==> config.mk <==
export PLATFORM = ihp-sg13g2
export DESIGN_NAME = mimo_distributed_fifo
export DESIGN_NICKNAME = d
export VERILOG_FILES = /design/src/rtl/mimo_distributed_fifo.sv
export SDC_FILE = /design/constraint.sdc
export NUM_CORES = 1
export LEC_CHECK = 0
export BUFFER_PORTS_ARGS = -buffer_cell sg13g2_buf_2
export CAP_MARGIN = 20
export CORE_ASPECT_RATIO = 1.4
export CORE_MARGIN = 20
export CORE_UTILIZATION = 59
export DETAILED_ROUTE_END_ITERATION = 12
export PLACE_DENSITY_LB_ADDON = 0.25
export SETUP_SLACK_MARGIN = 0.1
export SYNTH_ARGS = -nofsm -noshare
export SYNTH_HDL_FRONTEND = slang
export SYNTH_SLANG_ARGS = --single-unit
==> constraint.sdc <==
create_clock -name i_clock -period 1.7 [get_ports i_clock]
set_input_delay 0.425 -clock i_clock [delete_from_list [all_inputs] [get_ports i_clock]]
set_output_delay 0.425 -clock i_clock [all_outputs]
set_load 0.05 [all_outputs]
==> src/rtl/mimo_distributed_fifo.sv <==
// -----------------------------------------------------------------------------
// mimo_distributed_fifo
//
// Multi-lane first-word-fall-through FIFO. Each of CHANNELS lanes is an
// independent DEPTH-entry distributed-RAM FIFO with valid/ready handshakes on
// both sides. Each lane reports its registered fill level and almost-full and
// almost-empty flags, and has its own synchronous flush. With LOCKSTEP=1 the
// read side becomes aligned: one word leaves every lane together, and only
// when every lane has data.
//
// Ports:
//   i_clock        clock
//   i_reset        synchronous, active-high reset
//   i_in_data      write data, lane c in bits [c*WIDTH +: WIDTH]
//   i_in_valid     per-lane write valid
//   o_in_ready     per-lane write ready
//   o_out_data     head word of each lane (unregistered RAM read), same packing
//   o_out_valid    per-lane read valid
//   i_out_ready    per-lane read ready (LOCKSTEP=1: only bit 0 is used)
//   i_flush        per-lane synchronous flush
//   o_level        per-lane occupancy, clog2(DEPTH)+1 bits per lane
//   o_almost_full  level >= AFULL_LEVEL
//   o_almost_empty level <= AEMPTY_LEVEL
// -----------------------------------------------------------------------------
module mimo_distributed_fifo #(
    parameter int WIDTH        = 8,
    parameter int DEPTH        = 16,
    parameter int CHANNELS     = 8,
    parameter int AFULL_LEVEL  = 14,
    parameter int AEMPTY_LEVEL = 2,
    parameter int LOCKSTEP     = 0
) (
    input  logic                                     i_clock,
    input  logic                                     i_reset,
    input  logic [CHANNELS*WIDTH-1:0]                i_in_data,
    input  logic [CHANNELS-1:0]                      i_in_valid,
    output logic [CHANNELS-1:0]                      o_in_ready,
    output logic [CHANNELS*WIDTH-1:0]                o_out_data,
    output logic [CHANNELS-1:0]                      o_out_valid,
    input  logic [CHANNELS-1:0]                      i_out_ready,
    input  logic [CHANNELS-1:0]                      i_flush,
    output logic [CHANNELS*($clog2(DEPTH)+1)-1:0]    o_level,
    output logic [CHANNELS-1:0]                      o_almost_full,
    output logic [CHANNELS-1:0]                      o_almost_empty
);

    localparam int PW = $clog2(DEPTH);
    localparam int LW = PW + 1;

    localparam logic [LW-1:0] DEPTH_LVL  = LW'(DEPTH);
    localparam logic [LW-1:0] AFULL_LVL  = LW'(AFULL_LEVEL);
    localparam logic [LW-1:0] AEMPTY_LVL = LW'(AEMPTY_LEVEL);

    // Storage is deliberately left out of reset so it maps onto distributed RAM.
    logic [WIDTH-1:0] mem_r   [CHANNELS][DEPTH];
    logic [PW-1:0]    head_r  [CHANNELS];
    logic [PW-1:0]    tail_r  [CHANNELS];
    logic [LW-1:0]    level_r [CHANNELS];
    logic             init_r;

    logic                init_s;
    logic [CHANNELS-1:0] lane_ne_s;
    logic [CHANNELS-1:0] in_ready_s;
    logic [CHANNELS-1:0] push_s;
    logic [CHANNELS-1:0] out_valid_s;
    logic [CHANNELS-1:0] pop_s;

    // Write-side handshake and per-lane "has data" terms; ready never looks at valid.
    always_comb begin
        // Blocked both while reset is held and for the one INIT cycle after it.
        init_s = init_r | i_reset;
        for (int c = 0; c < CHANNELS; c++) begin
            lane_ne_s[c]  = (level_r[c] != LW'(0)) && !i_flush[c];
            in_ready_s[c] = !init_s && (level_r[c] != DEPTH_LVL) && !i_flush[c];
            push_s[c]     = in_ready_s[c] & i_in_valid[c];
        end
    end

    if (LOCKSTEP != 0) begin : g_lockstep
        logic all_ne_s;
        logic unused_ready_s;

        // Upper ready bits carry no meaning in aligned mode.
        assign unused_ready_s = ^i_out_ready;

        // Aligned read side: every lane must have data and none may be flushing.
        always_comb begin
            all_ne_s    = !init_s && (&lane_ne_s);
            out_valid_s = {CHANNELS{all_ne_s}};
            pop_s       = {CHANNELS{all_ne_s & i_out_ready[0]}};
        end
    end else begin : g_independent
        // Independent read side per lane.
        always_comb begin
            out_valid_s = {CHANNELS{!init_s}} & lane_ne_s;
            pop_s       = out_valid_s & i_out_ready;
        end
    end

    // RAM write port: one write per lane per accepted push.
    always_ff @(posedge i_clock) begin
        for (int c = 0; c < CHANNELS; c++) begin
            if (push_s[c]) begin
                mem_r[c][head_r[c]] <= i_in_data[c*WIDTH +: WIDTH];
            end
        end
    end

    // Pointer, level and INIT-state registers.
    always_ff @(posedge i_clock) begin
        if (i_reset) begin
            init_r <= 1'b1;
            for (int c = 0; c < CHANNELS; c++) begin
                head_r[c]  <= PW'(0);
                tail_r[c]  <= PW'(0);
                level_r[c] <= LW'(0);
            end
        end else begin
            init_r <= 1'b0;
            for (int c = 0; c < CHANNELS; c++) begin
                if (i_flush[c]) begin
                    head_r[c]  <= PW'(0);
                    tail_r[c]  <= PW'(0);
                    level_r[c] <= LW'(0);
                end else begin
                    if (push_s[c]) begin
                        head_r[c] <= head_r[c] + PW'(1);
                    end
                    if (pop_s[c]) begin
                        tail_r[c] <= tail_r[c] + PW'(1);
                    end
                    // Simultaneous push and pop leaves the level unchanged.
                    case ({push_s[c], pop_s[c]})
                        2'b10:   level_r[c] <= level_r[c] + LW'(1);
                        2'b01:   level_r[c] <= level_r[c] - LW'(1);
                        default: level_r[c] <= level_r[c];
                    endcase
                end
            end
        end
    end

    for (genvar c = 0; c < CHANNELS; c++) begin : g_out
        assign o_out_data[c*WIDTH +: WIDTH] = mem_r[c][tail_r[c]];
        assign o_level[c*LW +: LW]          = level_r[c];
        assign o_almost_full[c]             = (level_r[c] >= AFULL_LVL);
        assign o_almost_empty[c]            = (level_r[c] <= AEMPTY_LVL);
    end

    assign o_in_ready  = in_ready_s;
    assign o_out_valid = out_valid_s;

endmodule

==> impl_metrics.tcl, run 1 <==
set metrics [dict create \
    run_status "finished with violations" \
    violations "fanout limit, setup timing" \
    critical_path.max_fanout 8 \
    cts_sinks 1129 \
    drtPass1Iterations 5 \
    numPortBuffers 225 \
    grt_overflow 0 \
    area_growth_pct 27.0 \
    clockRootBuffer "buf_16" \
    reg2reg_depth 15 \
    reg2reg_from "init_r" \
    drtAntennaViolNets 0 \
    final.setup.worst_slack_ns -0.192 \
    period_share 1.11 \
    start_kind "register" \
    slew_headroom 0.854 \
    powerDensity_nw_per_um2 534 \
    r2r_slack_ns -0.09 \
    final_cells 5627 \
    startpoint "tail_r[1][12]" \
    grt_max_degree 17 \
    worst_pin_slew_ns 0.366 \
    finalHoldViolations 0 \
    initial_utilization 0.598 \
    ys_warn_count 1 \
    placedCellCount 5260 \
    synth_cell_types 41 \
    critPathCapture "o_out_data[62]" \
    syn_inst 3884 \
    setup_viol 249 \
    cap_violations 0 \
    power_mw 67.5 \
    ys_seq_area_frac 0.556 \
    die_area_um2 204000 \
    drive_gt1_frac 0.181 \
    routed_wl_um 175000 \
    synth_area_um2 99600 \
    sw_frac_of_total 0.161 \
    hold_class "in -> reg" \
    cts_buffer_depth 4 \
    finalSetupTns_ns -14.58 \
    seqPwrFrac 0.549 \
    cts_tree "done" \
    grt_use_total 0.107 \
    worstReg2RegEnd "mem_r[0][431]" \
    clkPwrFrac 0.384 \
    finClkSkew_ns 0.0114 \
    whs_ns 0.218 \
    antenna_found_initial 1 \
    critPathCaptureType "output pin" \
    core_area_um2 166000 \
    ys_ff_latch 1129 \
    vias 33600 \
    taps 0 \
    path_clk_slew_ns 0.02 \
    clk_latency_ns 0.42 \
    antennaDiodeCount 0 \
    cts_buffers 191 \
    grt_pass1_vias 35800 \
    die_h_um 526 \
    peakVddDrop_mv 9.34 \
    switchingPower_mw 10.9 \
    rows 127 \
    internal_power_mw 56.6 \
    drc 0 \
    pin_count 226 \
    rsz0062_at_grt "yes" \
    final_nets 5703 \
    postLayoutCoreUtil 0.760 \
    path_class "reg -> out" \
    drt-wirelength-per-cell_um 31.1 \
    clock.fmax_ghz 0.529 \
    maxSlewViolCount 0 \
    die_x_um 387 \
    gp_congestion 0.533 \
    pwr-share-comb 0.067 \
    fanout_violations 1 \
    grt_pass1_wl_um 262000 \
    htree_levels 5 \
    period_minus_slack_ns 1.89 \
    dpl.hpwl_um 126000 \
    crit_required_ns 1.27 \
    drt_iter0_drc 1570 \
    leakage_nw 3670 \
    avgViaCountPerCell 5.97 \
    worst_ep_arrival_time_ns 1.47 \
    syn_avg_cell_area_um2 25.6 \
]
[power groups by stage]
stage	Combinational [mW]	Clock (mW)	Sequential, mW
floorplan	2.80	0	37.3
global placement	3.77	0	37.3
detailed placement	3.80	0	37.3
CTS	4.33	26.0	37.1
global route	4.84	27.0	37.1
finish	4.53	25.9	37.1
[per-stage QoR]
stage                     area, µm²  worst slack [ns]
after floorplan              108000           -0.0433
after global placement       111000            -0.106
after detailed placement     111000            -0.134
after CTS                    124000            -0.283
after global routing         126000            -0.318
final                        126000            -0.192
[critical path, stage by stage, from the launching register on]
cell	delay (ns)
dfrbpq_2	0.21
buf_8	0.12
buf_1	0.10
mux4_1	0.24
mux4_1	0.27
buf_8	0.12
[cell families (layout without fill, tap and decap cells)]
group,count (synthesis),count (layout),share of synthesized area
and+or+nand+nor,596,596,0.0549
xor gates and xnor gates,27,27,0.00394
AOI/OAI and AO/OA,192,192,0.0189
DFF,1129,1129,0.556
muxes,1362,1362,0.313
buffers and inverters,577,1192,0.0538
other,1,1129,0.0000729
[repair_timing]
action	CTS	global route
resized for setup	396	236
pin swaps	42	63
setup buffers	83	77
hold endpoints to repair	0	0
endpoints found under the setup margin	96	923
hold buffers	0	0
[area by class of cell]
cell class,instances,area (µm²)
sequential,1129,55400
timing repair buffer,930,13800
clock buffer,206,9340
fill,5814,39900
clock inverter,1,5.44
tie,1129,8190
multi-input combinational,2177,39400
inverter,55,343
[state kept, by name, summed over array words and instances, names as in the netlist]
register and cells:
level_r 40, tail_r 32, head_r 32, mem_r 1024, init_r 1
[per-layer routing]
layer	up-vias	wire length (µm)	global-route usage
Metal3	622	72700	0.164
Metal2	15400	98100	0.271
Metal4	6	4200	0.00231
Metal5	-	37	0
Metal1	17600	-	-
[Yosys cell counts (all sizes together)]
cell    instances  area share
dfrbpq       1129        0.56
mux2         1040        0.19
buf           522       0.051
mux4          322        0.12
nand2         128      0.0095
nor2          121      0.0091
o21ai         102      0.0093
nand3          75      0.0068
inv            55      0.0031
nor3           50      0.0056
a21oi          49      0.0046
and2           43      0.0039
nand2b         36      0.0034
or2            29      0.0026
nor2b          24      0.0023
nor4           24      0.0033
nand4          23      0.0025
a21o           20      0.0026
a22oi          17      0.0019
xor2           17      0.0025
nand3b         12      0.0015
and3           11      0.0014
xnor2          10      0.0015
or3             8      0.0010
or4             7      0.0010
and4            5     0.00073
a221oi          4     0.00058
tiehi           1    0.000073
[layout by cell type, fill, tap and decap left out, types with 75 or more instances in the layout]
| cell | instances |
|---|---|
| tiehi | 1129 |
| dfrbpq_1 | 1097 |
| buf_2 | 229 |
| buf_4 | 76 |
| mux2_1 | 1040 |
| o21ai_1 | 102 |
| buf_16 | 255 |
| buf_1 | 317 |
| nand3_1 | 75 |
| nand2_1 | 80 |
| nor2_1 | 85 |
| buf_8 | 259 |
| mux4_1 | 322 |
[how the worst min path moves through the flow]
| stage | start | endpoint | slack [ns] | cells past startpoint |
|---|---|---|---|---|
| CTS | i_in_data[41] | mem_r[1][249] | 0.12 | 2 |
| global placement | tail_r[1][3] | tail_r[1][3] | 0.29 | 1 |
| global route | i_in_data[41] | mem_r[1][249] | 0.13 | 2 |
| floorplan | head_r[1][11] | head_r[1][11] | 0.29 | 2 |
| finish | i_in_data[41] | mem_r[1][249] | 0.22 | 2 |
| detailed placement | tail_r[1][15] | tail_r[1][15] | 0.29 | 1 |
(Power assumes the default switching activity.)
==> run 2: changes to the inputs <==
Settings changed: PLACE_DENSITY set to 0.8, PLACE_DENSITY_LB_ADDON 0.25 to not set, RECOVER_POWER set to 25.
==> run 2 against run 1 <==
The run still ends with fanout limit, setup timing unresolved. Cell count fell by 0.39%. Setup slack got worse by 0.0092 ns. Utilization fell by 0.82 points. Largest cell class unchanged. Highest routed layer unchanged. Routed wire length fell by 0.35%. Largest power group unchanged. Global-route usage rose by 0.095 points. Critical path depth rose by 11. Fmax fell by 0.49%. Critical endpoint is now mem_r[1][347].
==> impl_metrics.tcl, run 2 (synthesis results as in run 1) <==
set metrics [dict create \
    path_class "reg -> reg" \
    htree_levels 5 \
    pwr-share-comb 0.066 \
    r2r_slack_ns -0.20 \
    hold-path-endpoint "mem_r[0][63]" \
    avgViaCountPerCell 5.97 \
    peakVddDrop_mv 15.2 \
    start_kind "register" \
    taps 0 \
    gp_congestion 0.530 \
    worst_ep_arrival_time_ns 2.19 \
    clk_latency_ns 0.42 \
    grt_use_total 0.108 \
    clock.fmax_ghz 0.526 \
    critical_path.max_fanout 8 \
    worstReg2RegEnd "mem_r[1][347]" \
    cts_tree "done" \
    core_area_um2 166000 \
    leakage_nw 3710 \
    fanout_violations 1 \
    period_share 1.12 \
    largest_register_ffs 1024 \
    clockRootBuffer "buf_16" \
    pre_cts_ws_ns -0.174 \
    setup_viol 597 \
    violations "fanout limit, setup timing" \
    powerDensity_nw_per_um2 538 \
    finalSetupTns_ns -39.43 \
    reg2reg_from "init_r" \
    maxSlewViolCount 0 \
    switchingPower_mw 10.8 \
    grt_pass1_wl_um 264000 \
    die_x_um 387 \
    die_h_um 526 \
    path_clk_slew_ns 0.02 \
    drtAntennaViolNets 0 \
    cts_sinks 1129 \
    drc 0 \
    slew_headroom 0.851 \
    drt-wirelength-per-cell_um 31.1 \
    cts_buffers 191 \
    reg2reg_depth 16 \
    power_mw 67.3 \
    seqPwrFrac 0.550 \
    antenna_found_initial 1 \
    numPortBuffers 225 \
    drt_iter0_drc 1785 \
    die_area_um2 204000 \
    period_minus_slack_ns 1.90 \
    initial_utilization 0.598 \
    final.setup.worst_slack_ns -0.201 \
    area_growth_pct 25.6 \
    crit_required_ns 1.99 \
    holdPathStages 2 \
    drive_gt1_frac 0.164 \
    critPathCaptureType "register" \
    hp-start "i_in_data[7]" \
    drtPass1Iterations 5 \
    final_nets 5681 \
    final_common_cell "tiehi" \
    grt_max_degree 17 \
    grt_overflow 0 \
    clkPwrFrac 0.384 \
    hold_class "in -> reg" \
    finClkSkew_ns 0.0132 \
    cap_violations 0 \
    rsz0062_at_grt "yes" \
    sw_frac_of_total 0.161 \
    layout_common_cells "1,129 x tiehi, 1,103 x dfrbpq_1, 1,040 x mux2_1, 371 x buf_1, 322 x mux4_1" \
    internal_power_mw 56.5 \
    cts_hold_buf 0 \
    fin_area_um2 125000 \
    rows 127 \
    final_cells 5605 \
    cts_buffer_depth 4 \
    grt_pass1_vias 36200 \
    antennaDiodeCount 0 \
    routed_wl_um 174000 \
    pin_count 226 \
    placedCellCount 5278 \
    finalHoldViolations 0 \
    dpl-instance-area_um2 111000 \
    dpl.hpwl_um 126000 \
    vias 33500 \
    worst_pin_slew_ns 0.374 \
    run_status "finished with violations" \
]
-- run 2: final cells by class --
| class | count | area, µm² |
|---|---|---|
| clock buffer | 206 | 9340 |
| clock inverter | 1 | 5.44 |
| fill | 5928 | 41300 |
| inverter | 55 | 328 |
| multi-input combinational | 2177 | 39300 |
| sequential | 1129 | 55400 |
| tie | 1129 | 8190 |
| timing repair buffer | 908 | 12600 |
-- run 2: power by group through the flow --
stage          Combinational (mW)  Sequential [mW]  Clock, mW
5_1_grt                      4.73             37.1       27.0
6_report                     4.42             37.0       25.8
3_3_place_gp                 3.74             37.3          0
2_1_floorplan                2.80             37.3          0
3_5_place_dp                 3.78             37.3          0
4_1_cts                      4.31             37.0       26.0
-- run 2: critical path, stage by stage (launching register included) --
cell and delay [ns]:
dfrbpq_1 0.24, buf_16 0.12, buf_8 0.08, buf_16 0.07
nor3_1 0.12, o21ai_1 0.12, buf_1 0.10, buf_1 0.06
buf_1 0.06, buf_1 0.06, buf_1 0.06, buf_2 0.09
buf_8 0.08, buf_1 0.08, nor4_2 0.13, buf_8 0.14
mux2_1 0.15
-- run 2: metrics by stage --
stage / util / hold WS (ns)
2_1_floorplan: - / 0.295
3_3_place_gp: 0.669 / 0.279
3_5_place_dp: 0.669 / 0.289
4_1_cts: 0.747 / 0.104
5_1_grt: 0.752 / 0.0880
6_report: 0.752 / 0.209
-- run 2: timing repair --
item,4_1_cts,5_1_grt
gates resized for setup,404,113
pin swaps,58,41
setup buffers,78,42
setup endpoints to repair,196,866
-- run 2: worst max path at each step --
stage | startpoint | to | slack (ns) | depth (start not counted)
after floorplan | i_reset | mem_r[1][128] | -0.04 | 11
after global routing | tail_r[0][12] | o_out_data[25] | -0.33 | 5
final | init_r | mem_r[1][347] | -0.20 | 16
after CTS | tail_r[1][12] | o_out_data[61] | -0.29 | 5
after global placement | i_reset | mem_r[0][412] | -0.13 | 10
after detailed placement | i_reset | mem_r[0][414] | -0.17 | 10
-- run 2: per-layer routing --
| layer | routed length [µm] | GRT usage | vias up |
|---|---|---|---|
| Metal5 | 22 | 0 | - |
| Metal1 | - | - | 17500 |
| Metal4 | 3570 | 0.00128 | 6 |
| Metal2 | 97500 | 0.272 | 15400 |
| Metal3 | 73300 | 0.168 | 574 |
==> run 3: changes to the inputs <==
Settings changed: CORE_MARGIN 20 to 17, GPL_ROUTABILITY_DRIVEN set to 0.
==> run 3 against run 2 <==
The run still ends with fanout limit, setup timing unresolved. Die area is 2.7% lower. Worst hold slack gained 0.0036 ns. First-iteration DRC count down 6.3%. Largest cell class unchanged. Largest power group unchanged.
==> impl_metrics.tcl, run 3 (synthesis results as in run 1) <==
set metrics [dict create \
    slew_headroom 0.854 \
    finClkSkew_ns 0.0157 \
    final.setup.worst_slack_ns -0.199 \
    grt_overflow 0 \
    layout_common_cells "1,129 x tiehi, 1,099 x dfrbpq_1, 1,040 x mux2_1, 346 x buf_1, 322 x mux4_1" \
    worst_pin_slew_ns 0.366 \
    final_cells 5572 \
    rows 128 \
    numPortBuffers 225 \
    cts_tree "done" \
    period_minus_slack_ns 1.90 \
    dpl.hpwl_um 125000 \
    grt_max_degree 17 \
    die_h_um 520 \
    antennaDiodeCount 0 \
    grt_pass1_vias 35800 \
    final_nets 5648 \
    setup_viol 483 \
    grt_pass1_wl_um 262000 \
    cts_sinks 1129 \
    finalHoldViolations 0 \
    grtUsagemetal3 0.169 \
    critical_path.max_fanout 8 \
    drtPass1Iterations 5 \
    path_class "reg -> out" \
    core_area_um2 168000 \
    grt_util_metal2 0.279 \
    whs_ns 0.212 \
    worst_ep_arrival_time_ns 1.47 \
    avgViaCountPerCell 5.96 \
    cap_violations 0 \
    powerDensity_nw_per_um2 539 \
    hold_class "in -> reg" \
    cts_buffers 191 \
    violations "fanout limit, setup timing" \
    drtAntennaViolNets 0 \
    run_status "finished with violations" \
    drive_gt1_frac 0.160 \
    cts_buffer_depth 4 \
    final_common_cell "tiehi" \
    area_growth_pct 25.5 \
    rsz0062_at_grt "yes" \
    htree_levels 5 \
    routed_wl_um 173000 \
    fanout_violations 1 \
    antenna_found_initial 1 \
    start_kind "register" \
    crit_required_ns 1.27 \
    clk_latency_ns 0.42 \
    vias 33200 \
    top_usage_layer "Metal2" \
    grt_use_total 0.110 \
    leakage_nw 3800 \
    period_share 1.12 \
    peakVddDrop_mv 11.4 \
    clockRootBuffer "buf_16" \
    largest_register_ffs 1024 \
    pin_count 226 \
    die_area_um2 198000 \
    drt-wirelength-per-cell_um 31.1 \
    path_clk_slew_ns 0.02 \
    taps 0 \
    drc 0 \
    placedCellCount 5259 \
    drt_iter0_drc 1673 \
    die_x_um 381 \
    cts_hold_buf 0 \
    initial_utilization 0.594 \
    grt_use_metal4 0.00133 \
    critPathCaptureType "output pin" \
    clock.fmax_ghz 0.527 \
    maxSlewViolCount 0 \
]
==> run 3: changes by cell type in the layout (fill, tap and decap cells not counted), sizes merged <==
cell	previous run	this run
buf	1114	1081
==> run 3: final timing paths <==
| path | from | end | slack, ns | depth (start not counted) |
|---|---|---|---|---|
| setup / recovery | tail_r[0][12] | o_out_data[30] | -0.20 | 6 |
| hold / removal | i_in_data[47] | mem_r[1][183] | 0.21 | 2 |
| setup reg to reg | init_r | mem_r[0][170] | -0.10 | 13 |
| hold reg to reg | head_r[0][11] | head_r[0][11] | 0.29 | 2 |
==> run 3: what timing repair did <==
item | 4_1_cts | 5_1_grt
endpoints found under the setup margin | 108 | 561
setup buffers | 52 | 54
pin swaps | 23 | 42
resized for setup | 375 | 198
==> run 3: worst max-delay path, stage by stage, from the launching register on <==
cell,delay [ns]
dfrbpq_2,0.21
buf_8,0.10
buf_16,0.09
buf_16,0.07
mux4_1,0.23
mux4_1,0.25
buf_8,0.12
==> run 3: layout make-up <==
class	instances	area (µm²)
Clock inverter	1	5.44
Tie cell	1129	8190
Inverter	55	350
Clock buffer	206	9340
Timing Repair Buffer	875	12500
Multi-Input combinational cell	2177	39200
Sequential cell	1129	55400
Fill cell	6042	42700
==> run 3: layer usage <==
layer / wire length [µm] / vias to the layer above / part of all wire
Metal5: 14 / - / 0.000081
Metal4: 3460 / 2 / 0.020
Metal3: 71900 / 557 / 0.41
Metal2: 97900 / 15200 / 0.56
Metal1: - / 17500 / -
==> run 3: power breakdown <==
part	internal (mW)	total, mW	switching, mW
logic	2.14	4.48	2.34
clock network	17.6	25.9	8.24
registers	36.8	37.1	0.244
==> run 3: per-stage QoR <==
step                      setup WS [ns]  utilization  setup TNS [ns]  area [µm²]  total power, mW
after floorplan                 -0.0433            -           -1.28      108000             40.1
after global placement           -0.252        0.663          -17.22      111000             41.0
after detailed placement         -0.244        0.663          -23.80      111000             41.1
after CTS                        -0.281        0.738          -16.44      124000             67.4
after global routing             -0.346        0.745         -103.68      125000             68.9
final                            -0.199        0.745          -24.78      125000             67.4
